### config.mk
export PLATFORM = asap7
export DESIGN_NAME = program_counter
export DESIGN_NICKNAME = d
export VERILOG_FILES = /design/src/rtl/pc_pkg.sv /design/src/rtl/pc_next_sel.sv /design/src/rtl/program_counter.sv
export SDC_FILE = /design/constraint.sdc
export NUM_CORES = 1
export LEC_CHECK = 0
export ABC_AREA = 1
export BUFFER_PORTS_ARGS = -buffer_cell BUFx2_ASAP7_75t_R
export CAP_MARGIN = 20
export CORE_MARGIN = 1
export CORE_UTILIZATION = 45
export CORNER = WC
export DETAILED_ROUTE_END_ITERATION = 7
export PLACE_DENSITY = 0.8
export SYNTH_ARGS = -nofsm -noshare
export SYNTH_HDL_FRONTEND = slang
export SYNTH_SLANG_ARGS = --single-unit
### constraint.sdc
# times in ps, capacitances in fF
create_clock -name i_clk -period 420 [get_ports i_clk]
set_input_delay 84 -clock i_clk [delete_from_list [all_inputs] [get_ports i_clk]]
set_output_delay 84 -clock i_clk [all_outputs]
set_load 1 [all_outputs]
### src/rtl/pc_pkg.sv
// Shared types and defaults for the fetch program counter.
// Selection encoding names which source loaded the PC on a given edge.
package pc_pkg;

    localparam int unsigned PC_WIDTH_DEFAULT = 36;
    localparam logic [PC_WIDTH_DEFAULT-1:0] RESET_VECTOR_DEFAULT = 36'd0;

    typedef logic [PC_WIDTH_DEFAULT-1:0] pc_t;

    typedef enum logic [2:0] {
        PC_SEL_RESET,
        PC_SEL_HOLD,
        PC_SEL_JUMP,
        PC_SEL_BRANCH,
        PC_SEL_INC
    } pc_sel_e;

endpackage

### src/rtl/pc_next_sel.sv
// Next-PC select: priority encode, increment with carry-out, mux; zero latency.
// Stall selects hold, so a stalled jump/branch target is dropped rather than queued.
module pc_next_sel
    import pc_pkg::*;
#(
    parameter int unsigned           PC_WIDTH     = PC_WIDTH_DEFAULT,
    parameter logic [PC_WIDTH-1:0]   RESET_VECTOR = PC_WIDTH'(RESET_VECTOR_DEFAULT),
    parameter int unsigned           STEP         = 1
) (
    input  logic                rst,
    input  logic                stall,
    input  logic                jump,
    input  logic [PC_WIDTH-1:0] jump_target,
    input  logic                branch_taken,
    input  logic [PC_WIDTH-1:0] branch_target,
    input  logic [PC_WIDTH-1:0] pc,
    output logic [PC_WIDTH-1:0] pc_next,
    output logic [PC_WIDTH-1:0] pc_plus_step,
    output pc_sel_e             sel,
    output logic                wrap_pending
);

    localparam logic [PC_WIDTH:0] STEP_EXT = (PC_WIDTH+1)'(STEP);

    logic [PC_WIDTH:0] sum;

    // The extra top bit is the carry-out that marks an increment wrapping past all-ones.
    assign sum          = {1'b0, pc} + STEP_EXT;
    assign pc_plus_step = sum[PC_WIDTH-1:0];

    always_comb begin
        sel = PC_SEL_INC;
        if (!rst) begin
            sel = PC_SEL_RESET;
        end else if (stall) begin
            sel = PC_SEL_HOLD;
        end else if (jump) begin
            sel = PC_SEL_JUMP;
        end else if (branch_taken) begin
            sel = PC_SEL_BRANCH;
        end
    end

    always_comb begin
        pc_next = pc_plus_step;
        case (sel)
            PC_SEL_RESET:  pc_next = RESET_VECTOR;
            PC_SEL_HOLD:   pc_next = pc;
            PC_SEL_JUMP:   pc_next = jump_target;
            PC_SEL_BRANCH: pc_next = branch_target;
            default:       pc_next = pc_plus_step;
        endcase
    end

    assign wrap_pending = (sel == PC_SEL_INC) && sum[PC_WIDTH];

endmodule

### src/rtl/program_counter.sv
// Fetch program counter registers; one cycle from controls to o_pc, no input-to-o_pc path.
// Stall holds the PC and drops any concurrent jump/branch request.
module program_counter
    import pc_pkg::*;
#(
    parameter int unsigned           PC_WIDTH     = PC_WIDTH_DEFAULT,
    parameter logic [PC_WIDTH-1:0]   RESET_VECTOR = PC_WIDTH'(RESET_VECTOR_DEFAULT),
    parameter int unsigned           STEP         = 1
) (
    input  logic                i_clk,
    input  logic                i_rst,
    input  logic                i_stall,
    input  logic                i_jump,
    input  logic [PC_WIDTH-1:0] i_jump_target,
    input  logic                i_branch_taken,
    input  logic [PC_WIDTH-1:0] i_branch_target,
    output logic [PC_WIDTH-1:0] o_pc,
    output logic [PC_WIDTH-1:0] o_pc_next,
    output logic [PC_WIDTH-1:0] o_pc_plus_step,
    output logic                o_wrap,
    output logic                o_redirect
);

    logic [PC_WIDTH-1:0] pc_q;
    logic                wrap_q;
    logic                redirect_q;
    logic [PC_WIDTH-1:0] pc_next;
    logic                wrap_pending;
    pc_sel_e             sel;

    pc_next_sel #(
        .PC_WIDTH     (PC_WIDTH),
        .RESET_VECTOR (RESET_VECTOR),
        .STEP         (STEP)
    ) u_next_sel (
        .rst           (i_rst),
        .stall         (i_stall),
        .jump          (i_jump),
        .jump_target   (i_jump_target),
        .branch_taken  (i_branch_taken),
        .branch_target (i_branch_target),
        .pc            (pc_q),
        .pc_next       (pc_next),
        .pc_plus_step  (o_pc_plus_step),
        .sel           (sel),
        .wrap_pending  (wrap_pending)
    );

    always_ff @(posedge i_clk) begin
        if (!i_rst) begin
            pc_q       <= RESET_VECTOR;
            wrap_q     <= 1'b0;
            redirect_q <= 1'b0;
        end else begin
            pc_q       <= pc_next;
            wrap_q     <= wrap_pending;
            redirect_q <= (sel == PC_SEL_JUMP) || (sel == PC_SEL_BRANCH);
        end
    end

    assign o_pc       = pc_q;
    assign o_pc_next  = pc_next;
    assign o_wrap     = wrap_q;
    assign o_redirect = redirect_q;

endmodule

==> results.yml, run 1 <==
worst_setup_path:
  regToRegSetupSlack_ps: -22
  cp_top_family: "simple AND/OR/NAND/NOR gates"
  endpoint_kind: "output port"
  crit_type: "register to output port"
  worstPathArrival_ps: 481
  path_buf_inv: 2
  cp_max_fo: 5
  crit_path_start_kind: "register"
  crit_path_max_incr_delay_ps: 96
  crit_top_cell: "NAND2x2"
  worst_path_max_delay_cell: "DFFHQNx1"
  cp_cell_sequence: "NOR2x2 > NAND2x2 > BUFx6f > NOR3x2 > NAND2x2 > OR2x2 > NAND2x2 > OAI21x1 > BUFx3"
  required_ps: 336
  crit_cells: 9
  reg2reg_depth: 10
yosys:
  synth_warnings: 1
  avgSynthCellArea_um2: 0.1147
  ys_ff_latch: 38
  yosysSeqAreaShare: 0.2104
  syn_inst: 459
  synth_nets: 536
  synth_cell_types: 28
  syn_area_um2: 52.66
final_layout:
  areaGrowthSynthToFinish_pct: 59.97
  fin_nets: 864
  drive_gt1_frac: 0.5616
  fill_cells: 552
  antenna_cells: 0
  stdcell_area_um2: 84.24
  fin_cells: 865
route:
  vias: 5517
  ant_nets: 0
  routedWlPerCell_um: 1.881
  firstDrtPassIters: 4
  drt_iter0_markers: 83
  remaining_drc_errors: 0
  vias_per_cell: 6.378
  wirelength_mm: 1.627
power_and_ir_drop:
  swShare: 0.3086
  power.density_nw_per_um2: 3150
  sequentialPowerShare: 0.365
  clock_power_share: 0.231
  vdd_ir_drop_max_uv: 1541
  internal-power_mw: 0.1822
  p_leak_nw: 1262
  combPwrFrac: 0.405
  power.total_mw: 0.2654
  power_switching_mw: 0.08191
cts:
  cts_made_buffers: 5
  clkLatencyLatePin_ps: 83
  clk_pin_slew_worst_paths_ps: 34
  cts_tree: "built"
  hold_buffers: 0
  cts_root_buf: "BUFx4"
  clock-sinks: 38
  clockBufferDepth: 2
  cts.htree.levels: 2
floorplan:
  ios: 187
  row_count: 39
  design.die.area_um2: 164.3
  core_um2: 113.2
  die_y_um: 12.82
  die_w_um: 12.82
  initial_core_util: 0.4654
global_route:
  grt_usage: 0.1164
  grt_max_degree: 37
  grt_pass1_vias: 5539
  grt_pass1_wl_mm: 2.517
  grt_overflow_total: 0
sta:
  post-route-period-util: 1.346
  rsz0062_at_grt: "yes"
  fin_ws_ps: -145.5
  whs_ps: 36.08
  clock.fmax_mhz: 1768
  skew_ps: 6.411
  maxSlewHeadroom: 0.7057
  finalHoldViolations: 0
  slew_viol_final: 0
  min_period_ps: 565.5
  tightest_slew_ps: 94.17
  finalSetupViolCount: 72
placement:
  gp_congestion: 0.5519
  dp_cells: 833
  numPortBuffers: 186
  pre_cts_slack_ps: -57.34
  dp_hpwl_mm: 1.314
  placed_area_um2: 77.81
status:
  violations: "setup timing"
  outcome: "finished, violations left"
hold_path:
  hold_class: "input port to register"
  hold_depth: 2
flow_run:
  drv_cap: 0
==> path summary, 6_finish.rpt <==
check,from,to
hold reg to reg,o_pc[33]$_SDFF_PN0_,o_wrap$_SDFF_PN0_
setup / recovery,o_pc[0]$_SDFF_PN0_,o_pc_next[33]
setup reg to reg,o_pc[0]$_SDFF_PN0_,o_pc[33]$_SDFF_PN0_
hold / removal,i_branch_taken,o_redirect$_SDFF_PN0_
==> power by group through the flow <==
stage / clock network, mW / logic (mW) / registers [mW]
CTS: 0.0611 / 0.101 / 0.0967
global placement: 0 / 0.0935 / 0.0998
global route: 0.0635 / 0.112 / 0.0971
finish: 0.0613 / 0.107 / 0.0967
detailed placement: 0 / 0.0951 / 0.100
floorplan: 0 / 0.0458 / 0.101
==> logic make-up after synthesis <==
logic type	Yosys count	share of synthesized area
AO/OA/AOI/OAI	104	0.2752
XOR/XNOR	21	0.06395
AND/OR/NAND/NOR	195	0.3491
buffers and inverters	101	0.1013
flip-flops	38	0.2104
==> synth_stat cells <==
cell	count	area, um^2
BUFx5	1	0.1166
OR2x2	5	0.4374
AOI221x1	27	5.511
INVx2	3	0.1750
BUFx6f	2	0.2916
BUFx2	15	1.094
AND4x1	1	0.1021
OR3x1	12	1.050
XOR2x2	21	3.368
OA22x2	2	0.2916
NAND3x1	7	1.123
INVx1	77	3.368
NOR3x1	5	0.8019
BUFx4f	1	0.1166
NAND3x2	1	0.2916
AO32x1	3	0.3499
AO21x1	8	0.6998
AND2x2	15	1.312
NOR2x2	3	0.4374
NAND2x2	1	0.1458
AND3x1	41	3.587
DFFHQNx1	38	11.08
NAND2x1	58	5.074
OAI21x1	55	6.415
NOR2x1	46	4.024
AOI21x1	3	0.3499
BUFx3	2	0.1750
AO221x1	6	0.8748
==> flip-flops by register name, summed over array words and instances, names as in the netlist <==
register and cells:
o_wrap 1, o_pc 36, o_redirect 1
==> layer usage <==
metal / part of all wire / wire [um] / vias up / track usage
M7: 0 / 0 / - / 0
M6: 0 / 0 / 0 / 0
M5: 0.049 / 80 / 0 / 0.03562
M4: 0.13 / 204 / 105 / 0.05271
M3: 0.51 / 837 / 414 / 0.2573
M2: 0.31 / 504 / 2824 / 0.2175
M1: - / - / 2174 / -
==> metrics by stage <==
step,utilization,setup TNS (ps)
5_1_grt,0.7445,-9244
3_3_place_gp,0.6877,-1832
3_5_place_dp,0.6877,-2167
4_1_cts,0.7212,-7759
6_report,0.7445,-7998
2_1_floorplan,-,-948.9
==> worst reg2reg max path, stage by stage, from the launching register on <==
cell	delay, ps
DFFHQNx1	96
NOR2x2	37
NAND2x2	43
BUFx6f	39
NOR3x2	36
NAND2x2	39
OR2x2	42
NAND2x2	18
BUFx3	31
BUFx6f	24
OAI21x1	15
==> layout by cell type, fill, tap and decap left out <==
master / synthesis / routed
NOR3x2: 0 / 1
BUFx4: 0 / 5
INVx2: 3 / 20
NAND2x1: 58 / 45
BUFx6f: 2 / 22
NAND2x2: 1 / 14
AO221x1: 6 / 6
NOR2x2: 3 / 9
NAND3x2: 1 / 3
BUFx2: 15 / 228
NOR3x1: 5 / 4
XOR2x2: 21 / 21
AND2x2: 15 / 11
AO32x1: 3 / 3
AND2x4: 0 / 4
AO21x1: 8 / 8
AND4x1: 1 / 1
AOI221x1: 27 / 27
NAND3x1: 7 / 5
INVx3: 0 / 3
DFFHQNx1: 38 / 38
BUFx3: 2 / 89
AND3x1: 41 / 41
BUFx12f: 0 / 1
OA22x2: 2 / 2
NOR2x1: 46 / 40
AOI21x1: 3 / 3
BUFx5: 1 / 2
INVx1: 77 / 57
OR3x1: 12 / 12
OR2x2: 5 / 5
OAI21x1: 55 / 55
BUFx10: 0 / 2
==> area by class of cell <==
class / count / area [um^2] / area share
multi-input combinational: 320 / 37.98 / 0.4508
timing repair buffer: 342 / 28.11 / 0.3337
sequential: 38 / 11.08 / 0.1315
inverter: 80 / 3.878 / 0.04604
tap: 78 / 2.274 / 0.02700
clock buffer: 7 / 0.9185 / 0.01090
==> what timing repair did <==
item / in CTS / in global routing
resized for setup: 83 / 51
setup endpoints to repair: 70 / 83
setup buffers: 13 / 18
pin swaps: 52 / 49
No activity file was read; power rests on OpenSTA's default activity.
==> inputs of run 2 (changes only) <==
--- a/config.mk
+++ b/config.mk
@@ -5,14 +5,13 @@
 export SDC_FILE = /design/constraint.sdc
 export NUM_CORES = 1
 export LEC_CHECK = 0
-export ABC_AREA = 1
 export BUFFER_PORTS_ARGS = -buffer_cell BUFx2_ASAP7_75t_R
 export CAP_MARGIN = 20
 export CORE_MARGIN = 1
-export CORE_UTILIZATION = 45
+export CORE_UTILIZATION = 42
 export CORNER = WC
 export DETAILED_ROUTE_END_ITERATION = 7
-export PLACE_DENSITY = 0.8
+export PLACE_DENSITY = 0.79
 export SYNTH_ARGS = -nofsm -noshare
 export SYNTH_HDL_FRONTEND = slang
 export SYNTH_SLANG_ARGS = --single-unit
==> results.yml, run 2 <==
power_and_ir_drop:
  power.density_nw_per_um2: 3517
  p_leak_nw: 1141
  vdd_ir_drop_max_uv: 1722
worst_setup_path:
  r2r_start: "o_pc[4]$_SDFF_PN0_"
  cp_max_fo: 5
  crit_top_cell: "BUFx3"
  worstPathArrival_ps: 534
  regToRegSetupSlack_ps: -77
  reg2reg_depth: 9
  cp_top_family: "simple AND/OR/NAND/NOR gates"
  crit_type: "register to output port"
  crit_path_start_kind: "register"
  required_ps: 336
  cp_cell_sequence: "OR5x1 > OR4x1 > BUFx3 > NOR2x2 > BUFx6f > AO21x1 > AO31x2 > BUFx3"
  worst_path_max_delay_cell: "DFFHQNx1"
  r2r-end: "o_pc[29]$_SDFF_PN0_"
  endpoint_kind: "output port"
  path_buf_inv: 3
  crit_cells: 8
  crit_path_max_incr_delay_ps: 92
global_route:
  grt_pass1_vias: 4631
  grt_max_degree: 24
  grt_usage: 0.1099
  grt_pass1_wl_mm: 2.150
  grt_overflow_total: 0
floorplan:
  die_w_um: 12.07
  initial_core_util: 0.4246
  die_y_um: 12.07
  design.die.area_um2: 145.7
  ios: 187
  core_um2: 100.3
  row_count: 37
cts:
  clkLatencyLatePin_ps: 81
  cts_made_buffers: 5
  cts.htree.levels: 2
  clockBufferDepth: 2
  clock-sinks: 38
  cts_tree: "built"
  clk_pin_slew_worst_paths_ps: 54
  cts_root_buf: "BUFx2"
  hold_buffers: 0
final_layout:
  mostFrequentLayoutCell: "BUFx2"
  largest_reg_flops: 36
  mostFrequentLayoutCells: "BUFx2 (192), BUFx3 (84), AO21x1 (56), INVx1 (44), DFFHQNx1 (38)"
  drive_gt1_frac: 0.6813
  fin_nets: 691
  areaGrowthSynthToFinish_pct: 64.58
  fill_cells: 507
  stdcell_area_um2: 70.12
  antenna_cells: 0
  fin_cells: 689
route:
  m3WireLength_um: 647
  drt_iter0_markers: 81
  vias_per_cell: 6.798
  firstDrtPassIters: 4
  routedWlPerCell_um: 1.985
  ant_nets: 0
  m2_length_um: 489
  wl_m4_um: 163
  vias: 4684
  wirelength_mm: 1.368
  remaining_drc_errors: 0
placement:
  numPortBuffers: 186
  gp_congestion: 0.5562
  placed_area_um2: 64.82
  dp_hpwl_mm: 1.086
  dp_cells: 661
yosys:
  ys_ff_latch: 38
  synth_warnings: 1
  netlist_top_cells_count: "AO21x1 (57), INVx1 (45), DFFHQNx1 (38)"
  avgSynthCellArea_um2: 0.1295
  syn_area_um2: 42.60
  synth_nets: 406
  yosysSeqAreaShare: 0.2601
  synth-main-ff-cell: "DFFHQNx1"
  yosys-top-cells-area: "DFFHQNx1 (26%), AO222x2 (14%), AO21x1 (12%), AO31x2 (10%), XNOR2x2 (5.6%)"
  synth_cell_types: 30
  synth_area_leader_cell: "DFFHQNx1"
  syn_inst: 329
  synthArstFlopShare: 0
  yosysMostFrequentCell: "AO21x1"
  synth_top_area_share: 0.2601
status:
  outcome: "finished, violations left"
  violations: "setup timing"
sta:
  rsz0062_at_grt: "yes"
  tightest_slew_ps: 69.25
  min_period_ps: 617.7
  post-route-period-util: 1.471
  finalSetupViolCount: 98
  skew_ps: 10.44
  slew_viol_final: 0
  fin_ws_ps: -197.7
  clock.fmax_mhz: 1619
  finalHoldViolations: 0
  maxSlewHeadroom: 0.7836
  setup_tns_ps: -12353
  whs_ps: 38.93
hold_path:
  min_to: "o_pc[1]$_SDFF_PN0_"
  hold_depth: 2
  hold_class: "input port to register"
  hp-start: "i_jump_target[1]"
flow_run:
  drv_cap: 0
run 2: cell count changes in the layout (fill, tap and decap cells not counted), sizes merged, moves of 20 or more:
cell,before,now
NAND2,59,2
OAI21,55,4
AO21,8,57
NOR2,49,7
AND3,41,2
BUF,349,313
AO222,0,34
INV,80,46
AOI221,27,0
XOR2,21,1
run 2: worst register-to-register path, stage delays in order, from the launching register on:
cell      delay (ps)
DFFHQNx1          92
OR5x1             91
OR4x1             74
BUFx3             38
NOR2x2            23
BUFx6f            34
AO21x1            41
BUFx2             33
BUFx3             23
AO31x2            29
run 2: routing by layer:
layer	track usage	part of all wire	vias to the layer above
M1	-	-	1813
M7	0	0	-
M4	0.04537	0.12	89
M2	0.2325	0.36	2444
M5	0.03569	0.050	0
M3	0.2225	0.47	338
M6	0	0	0
run 2: through the flow:
step | total power, mW | utilization | setup WS (ps)
finish | 0.2466 | 0.6988 | -197.7
detailed placement | 0.1856 | 0.6460 | -110.3
floorplan | 0.1431 | - | -128.7
global placement | 0.1847 | 0.6460 | -103.2
global route | 0.2548 | 0.6988 | -214.0
CTS | 0.2449 | 0.6902 | -198.8
run 2: what timing repair did:
item                                   CTS  global route
gates resized for setup                113            23
endpoints found under the hold margin    0             0
pin swaps                               40            17
setup buffers                           15            16
setup endpoints to repair               99           100
gates cloned                             1             0
run 2: final cells by class:
cell class / count / area, um^2 / share of cell area
multi-input cells: 218 / 27.99 / 0.3993
flip-flops and latches: 38 / 11.08 / 0.1580
repair buffers: 306 / 26.05 / 0.3716
clock buffers: 7 / 0.7727 / 0.01102
well taps: 74 / 2.158 / 0.03078
inverters: 45 / 1.983 / 0.02828
clock inverters: 1 / 0.07290 / 0.001040
run 2: power by group:
part	switching, mW	total, mW	internal [mW]	leakage (nW)
Combinational	0.0387	0.0982	0.0586	1020
Clock	0.0277	0.0537	0.0260	14.3
Sequential	0.00341	0.0947	0.0912	103
Total	0.0698	0.247	0.176	1140
run 2: cell families (layout without fill, tap and decap cells):
family / after synthesis / count (layout) / synth area share
buffers and inverters: 73 / 359 / 0.09651
and+or+nand+nor: 70 / 70 / 0.1581
DFF: 38 / 38 / 0.2601
xor gates and xnor gates: 17 / 17 / 0.06434
AOI/OAI and AO/OA: 131 / 131 / 0.4209
run 2: worst max path at each step:
stage	from	to	slack [ps]
3_3_place_gp	o_pc[4]$_SDFF_PN0_	o_pc_next[31]	-103
4_1_cts	o_pc[0]$_SDFF_PN0_	o_pc_next[29]	-199
3_5_place_dp	o_pc[3]$_SDFF_PN0_	o_pc_next[31]	-110
5_1_grt	o_pc[4]$_SDFF_PN0_	o_pc_next[24]	-214
2_1_floorplan	o_pc[0]$_SDFF_PN0_	o_pc_plus_step[30]	-129
6_report	o_pc[4]$_SDFF_PN0_	o_pc_next[29]	-198
==> inputs of run 3 (changes only) <==
--- a/config.mk
+++ b/config.mk
@@ -6,12 +6,14 @@
 export NUM_CORES = 1
 export LEC_CHECK = 0
 export BUFFER_PORTS_ARGS = -buffer_cell BUFx2_ASAP7_75t_R
-export CAP_MARGIN = 20
+export CELL_PAD_IN_SITES_DETAIL_PLACEMENT = 1
+export CELL_PAD_IN_SITES_GLOBAL_PLACEMENT = 1
 export CORE_MARGIN = 1
-export CORE_UTILIZATION = 42
+export CORE_UTILIZATION = 31
 export CORNER = WC
 export DETAILED_ROUTE_END_ITERATION = 7
-export PLACE_DENSITY = 0.79
+export HOLD_SLACK_MARGIN = 15.0
+export PLACE_DENSITY_LB_ADDON = 0.1
 export SYNTH_ARGS = -nofsm -noshare
 export SYNTH_HDL_FRONTEND = slang
 export SYNTH_SLANG_ARGS = --single-unit
==> results.yml, run 3 (synthesized netlist as in run 2, its figures left out) <==
worst_setup_path:
  required_ps: 336
  crit_path_max_incr_delay_ps: 97
  endpoint_kind: "output port"
  reg2reg_depth: 8
  crit_start: "o_pc[4]$_SDFF_PN0_"
  worst_path_max_delay_cell: "OR4x2"
  cp_max_fo: 7
  cp_top_family: "simple AND/OR/NAND/NOR gates"
  regToRegSetupSlack_ps: -66
  cp_cell_sequence: "OR5x1 > OR4x2 > OR4x1 > XNOR2x2 > AO21x1 > BUFx3"
  r2r_start: "o_pc[4]$_SDFF_PN0_"
  crit_type: "register to output port"
  crit_cells: 6
  crit_path_start_kind: "register"
  path_buf_inv: 1
  worstPathArrival_ps: 535
floorplan:
  ios: 187
  design.die.area_um2: 188.3
  core_um2: 135.4
  row_count: 43
  die_y_um: 13.72
  die_w_um: 13.72
  initial_core_util: 0.3146
placement:
  gp_congestion: 0.5671
  numPortBuffers: 186
  dp_hpwl_mm: 1.231
  pre_cts_slack_ps: -120.3
  dp_cells: 680
global_route:
  grt_pass1_vias: 4694
  grt_overflow_total: 0
  grt_pass1_wl_mm: 2.315
  grt_max_degree: 34
  grt_usage: 0.09421
cts:
  cts_root_buf: "BUFx4"
  clock-sinks: 38
  cts_tree: "built"
  cts.htree.levels: 2
  clockBufferDepth: 2
  clk_pin_slew_worst_paths_ps: 34
  cts_made_buffers: 5
  clkLatencyLatePin_ps: 82
  hold_buffers: 0
final_layout:
  post-route-util: 0.5176
  drive_gt1_frac: 0.6817
  antenna_cells: 0
  mostFrequentLayoutCell: "BUFx2"
  fin_cells: 708
  areaGrowthSynthToFinish_pct: 64.51
  mostFrequentLayoutCells: "BUFx2 (221), BUFx3 (70), AO21x1 (56), INVx1 (44), DFFHQNx1 (38)"
  fin_nets: 698
  largest_reg_flops: 36
power_and_ir_drop:
  p_leak_nw: 1104
  power.total_mw: 0.2679
  power.density_nw_per_um2: 3822
  vdd_ir_drop_max_uv: 1624
route:
  remaining_drc_errors: 0
  drt_iter0_markers: 55
  routedWlPerCell_um: 2.079
  vias_per_cell: 6.453
  firstDrtPassIters: 4
  wirelength_mm: 1.472
  ant_nets: 0
  vias: 4569
status:
  violations: "setup timing"
  outcome: "finished, violations left"
sta:
  finalHoldViolations: 0
  maxSlewHeadroom: 0.7419
  clock.fmax_mhz: 1616
  tightest_slew_ps: 82.59
  fin_ws_ps: -198.7
  slew_viol_final: 0
  finalSetupViolCount: 96
  skew_ps: 4.930
  min_period_ps: 618.7
  post-route-period-util: 1.473
  setup_tns_ps: -11547
  rsz0062_at_grt: "yes"
flow_run:
  drv_cap: 0
hold_path:
  hold_depth: 2
  hp-start: "i_jump_target[1]"
  hold_class: "input port to register"
[run 3: cell count changes in the layout (fill, tap and decap cells not counted), moves of 2 or more]
cell    previous run  this run
BUFx4              0         5
BUFx3             84        70
NOR2x2             4         2
NOR2x1             3         5
BUFx2            192       221
BUFx6f            34        21
[run 3: worst paths after layout]
kind | endpoint
worst max register to register | o_pc[21]$_SDFF_PN0_
worst min register to register | o_wrap$_SDFF_PN0_
worst max-delay path | o_pc_next[19]
worst min-delay path | o_pc[1]$_SDFF_PN0_
[run 3: cell type report]
| type | instances | area (um^2) |
|---|---|---|
| inverters | 45 | 1.983 |
| well taps | 86 | 2.508 |
| clock buffers | 8 | 1.268 |
| repair buffers | 313 | 25.41 |
| multi-input cells | 218 | 27.83 |
| fillers | 1042 | 65.33 |
| flip-flops and latches | 38 | 11.08 |
[run 3: worst register-to-register path: cells and delay by family, from the launching register on]
kind                   cells  stage delay, ps
AO/OA/AOI/OAI              1              25
buffers and inverters      3              89
flip-flops                 1              84
XOR/XNOR                   1              51
AND/OR/NAND/NOR            3             220
[run 3: where the power goes]
part           switching [mW]  internal, mW  total, mW
combinational          0.0384        0.0578     0.0972
sequential            0.00338        0.0915     0.0949
clock                  0.0291        0.0466     0.0757
[run 3: metrics by stage]
stage | hold WS (ps) | cell area (um^2)
2_1_floorplan | 102.5 | 42.95
3_3_place_gp | 118.2 | 65.41
3_5_place_dp | 119.6 | 65.41
4_1_cts | 40.87 | 68.95
5_1_grt | 37.18 | 70.09
6_report | 42.38 | 70.09
[run 3: routing by layer]
| metal | vias to the layer above | wire [um] | global-route usage |
|---|---|---|---|
| M7 | - | 0 | 0 |
| M6 | 0 | 0 | 0 |
| M5 | 0 | 83 | 0.03519 |
| M4 | 108 | 132 | 0.03954 |
| M3 | 259 | 669 | 0.1829 |
| M2 | 2375 | 586 | 0.2027 |
| M1 | 1827 | - | - |
[run 3: what timing repair did]
| item | CTS | global route |
|---|---|---|
| hold endpoints to repair | 0 | 0 |
| pin swaps | 35 | 22 |
| setup buffers | 17 | 14 |
| gates resized for setup | 63 | 33 |
| setup endpoints to repair | 95 | 97 |
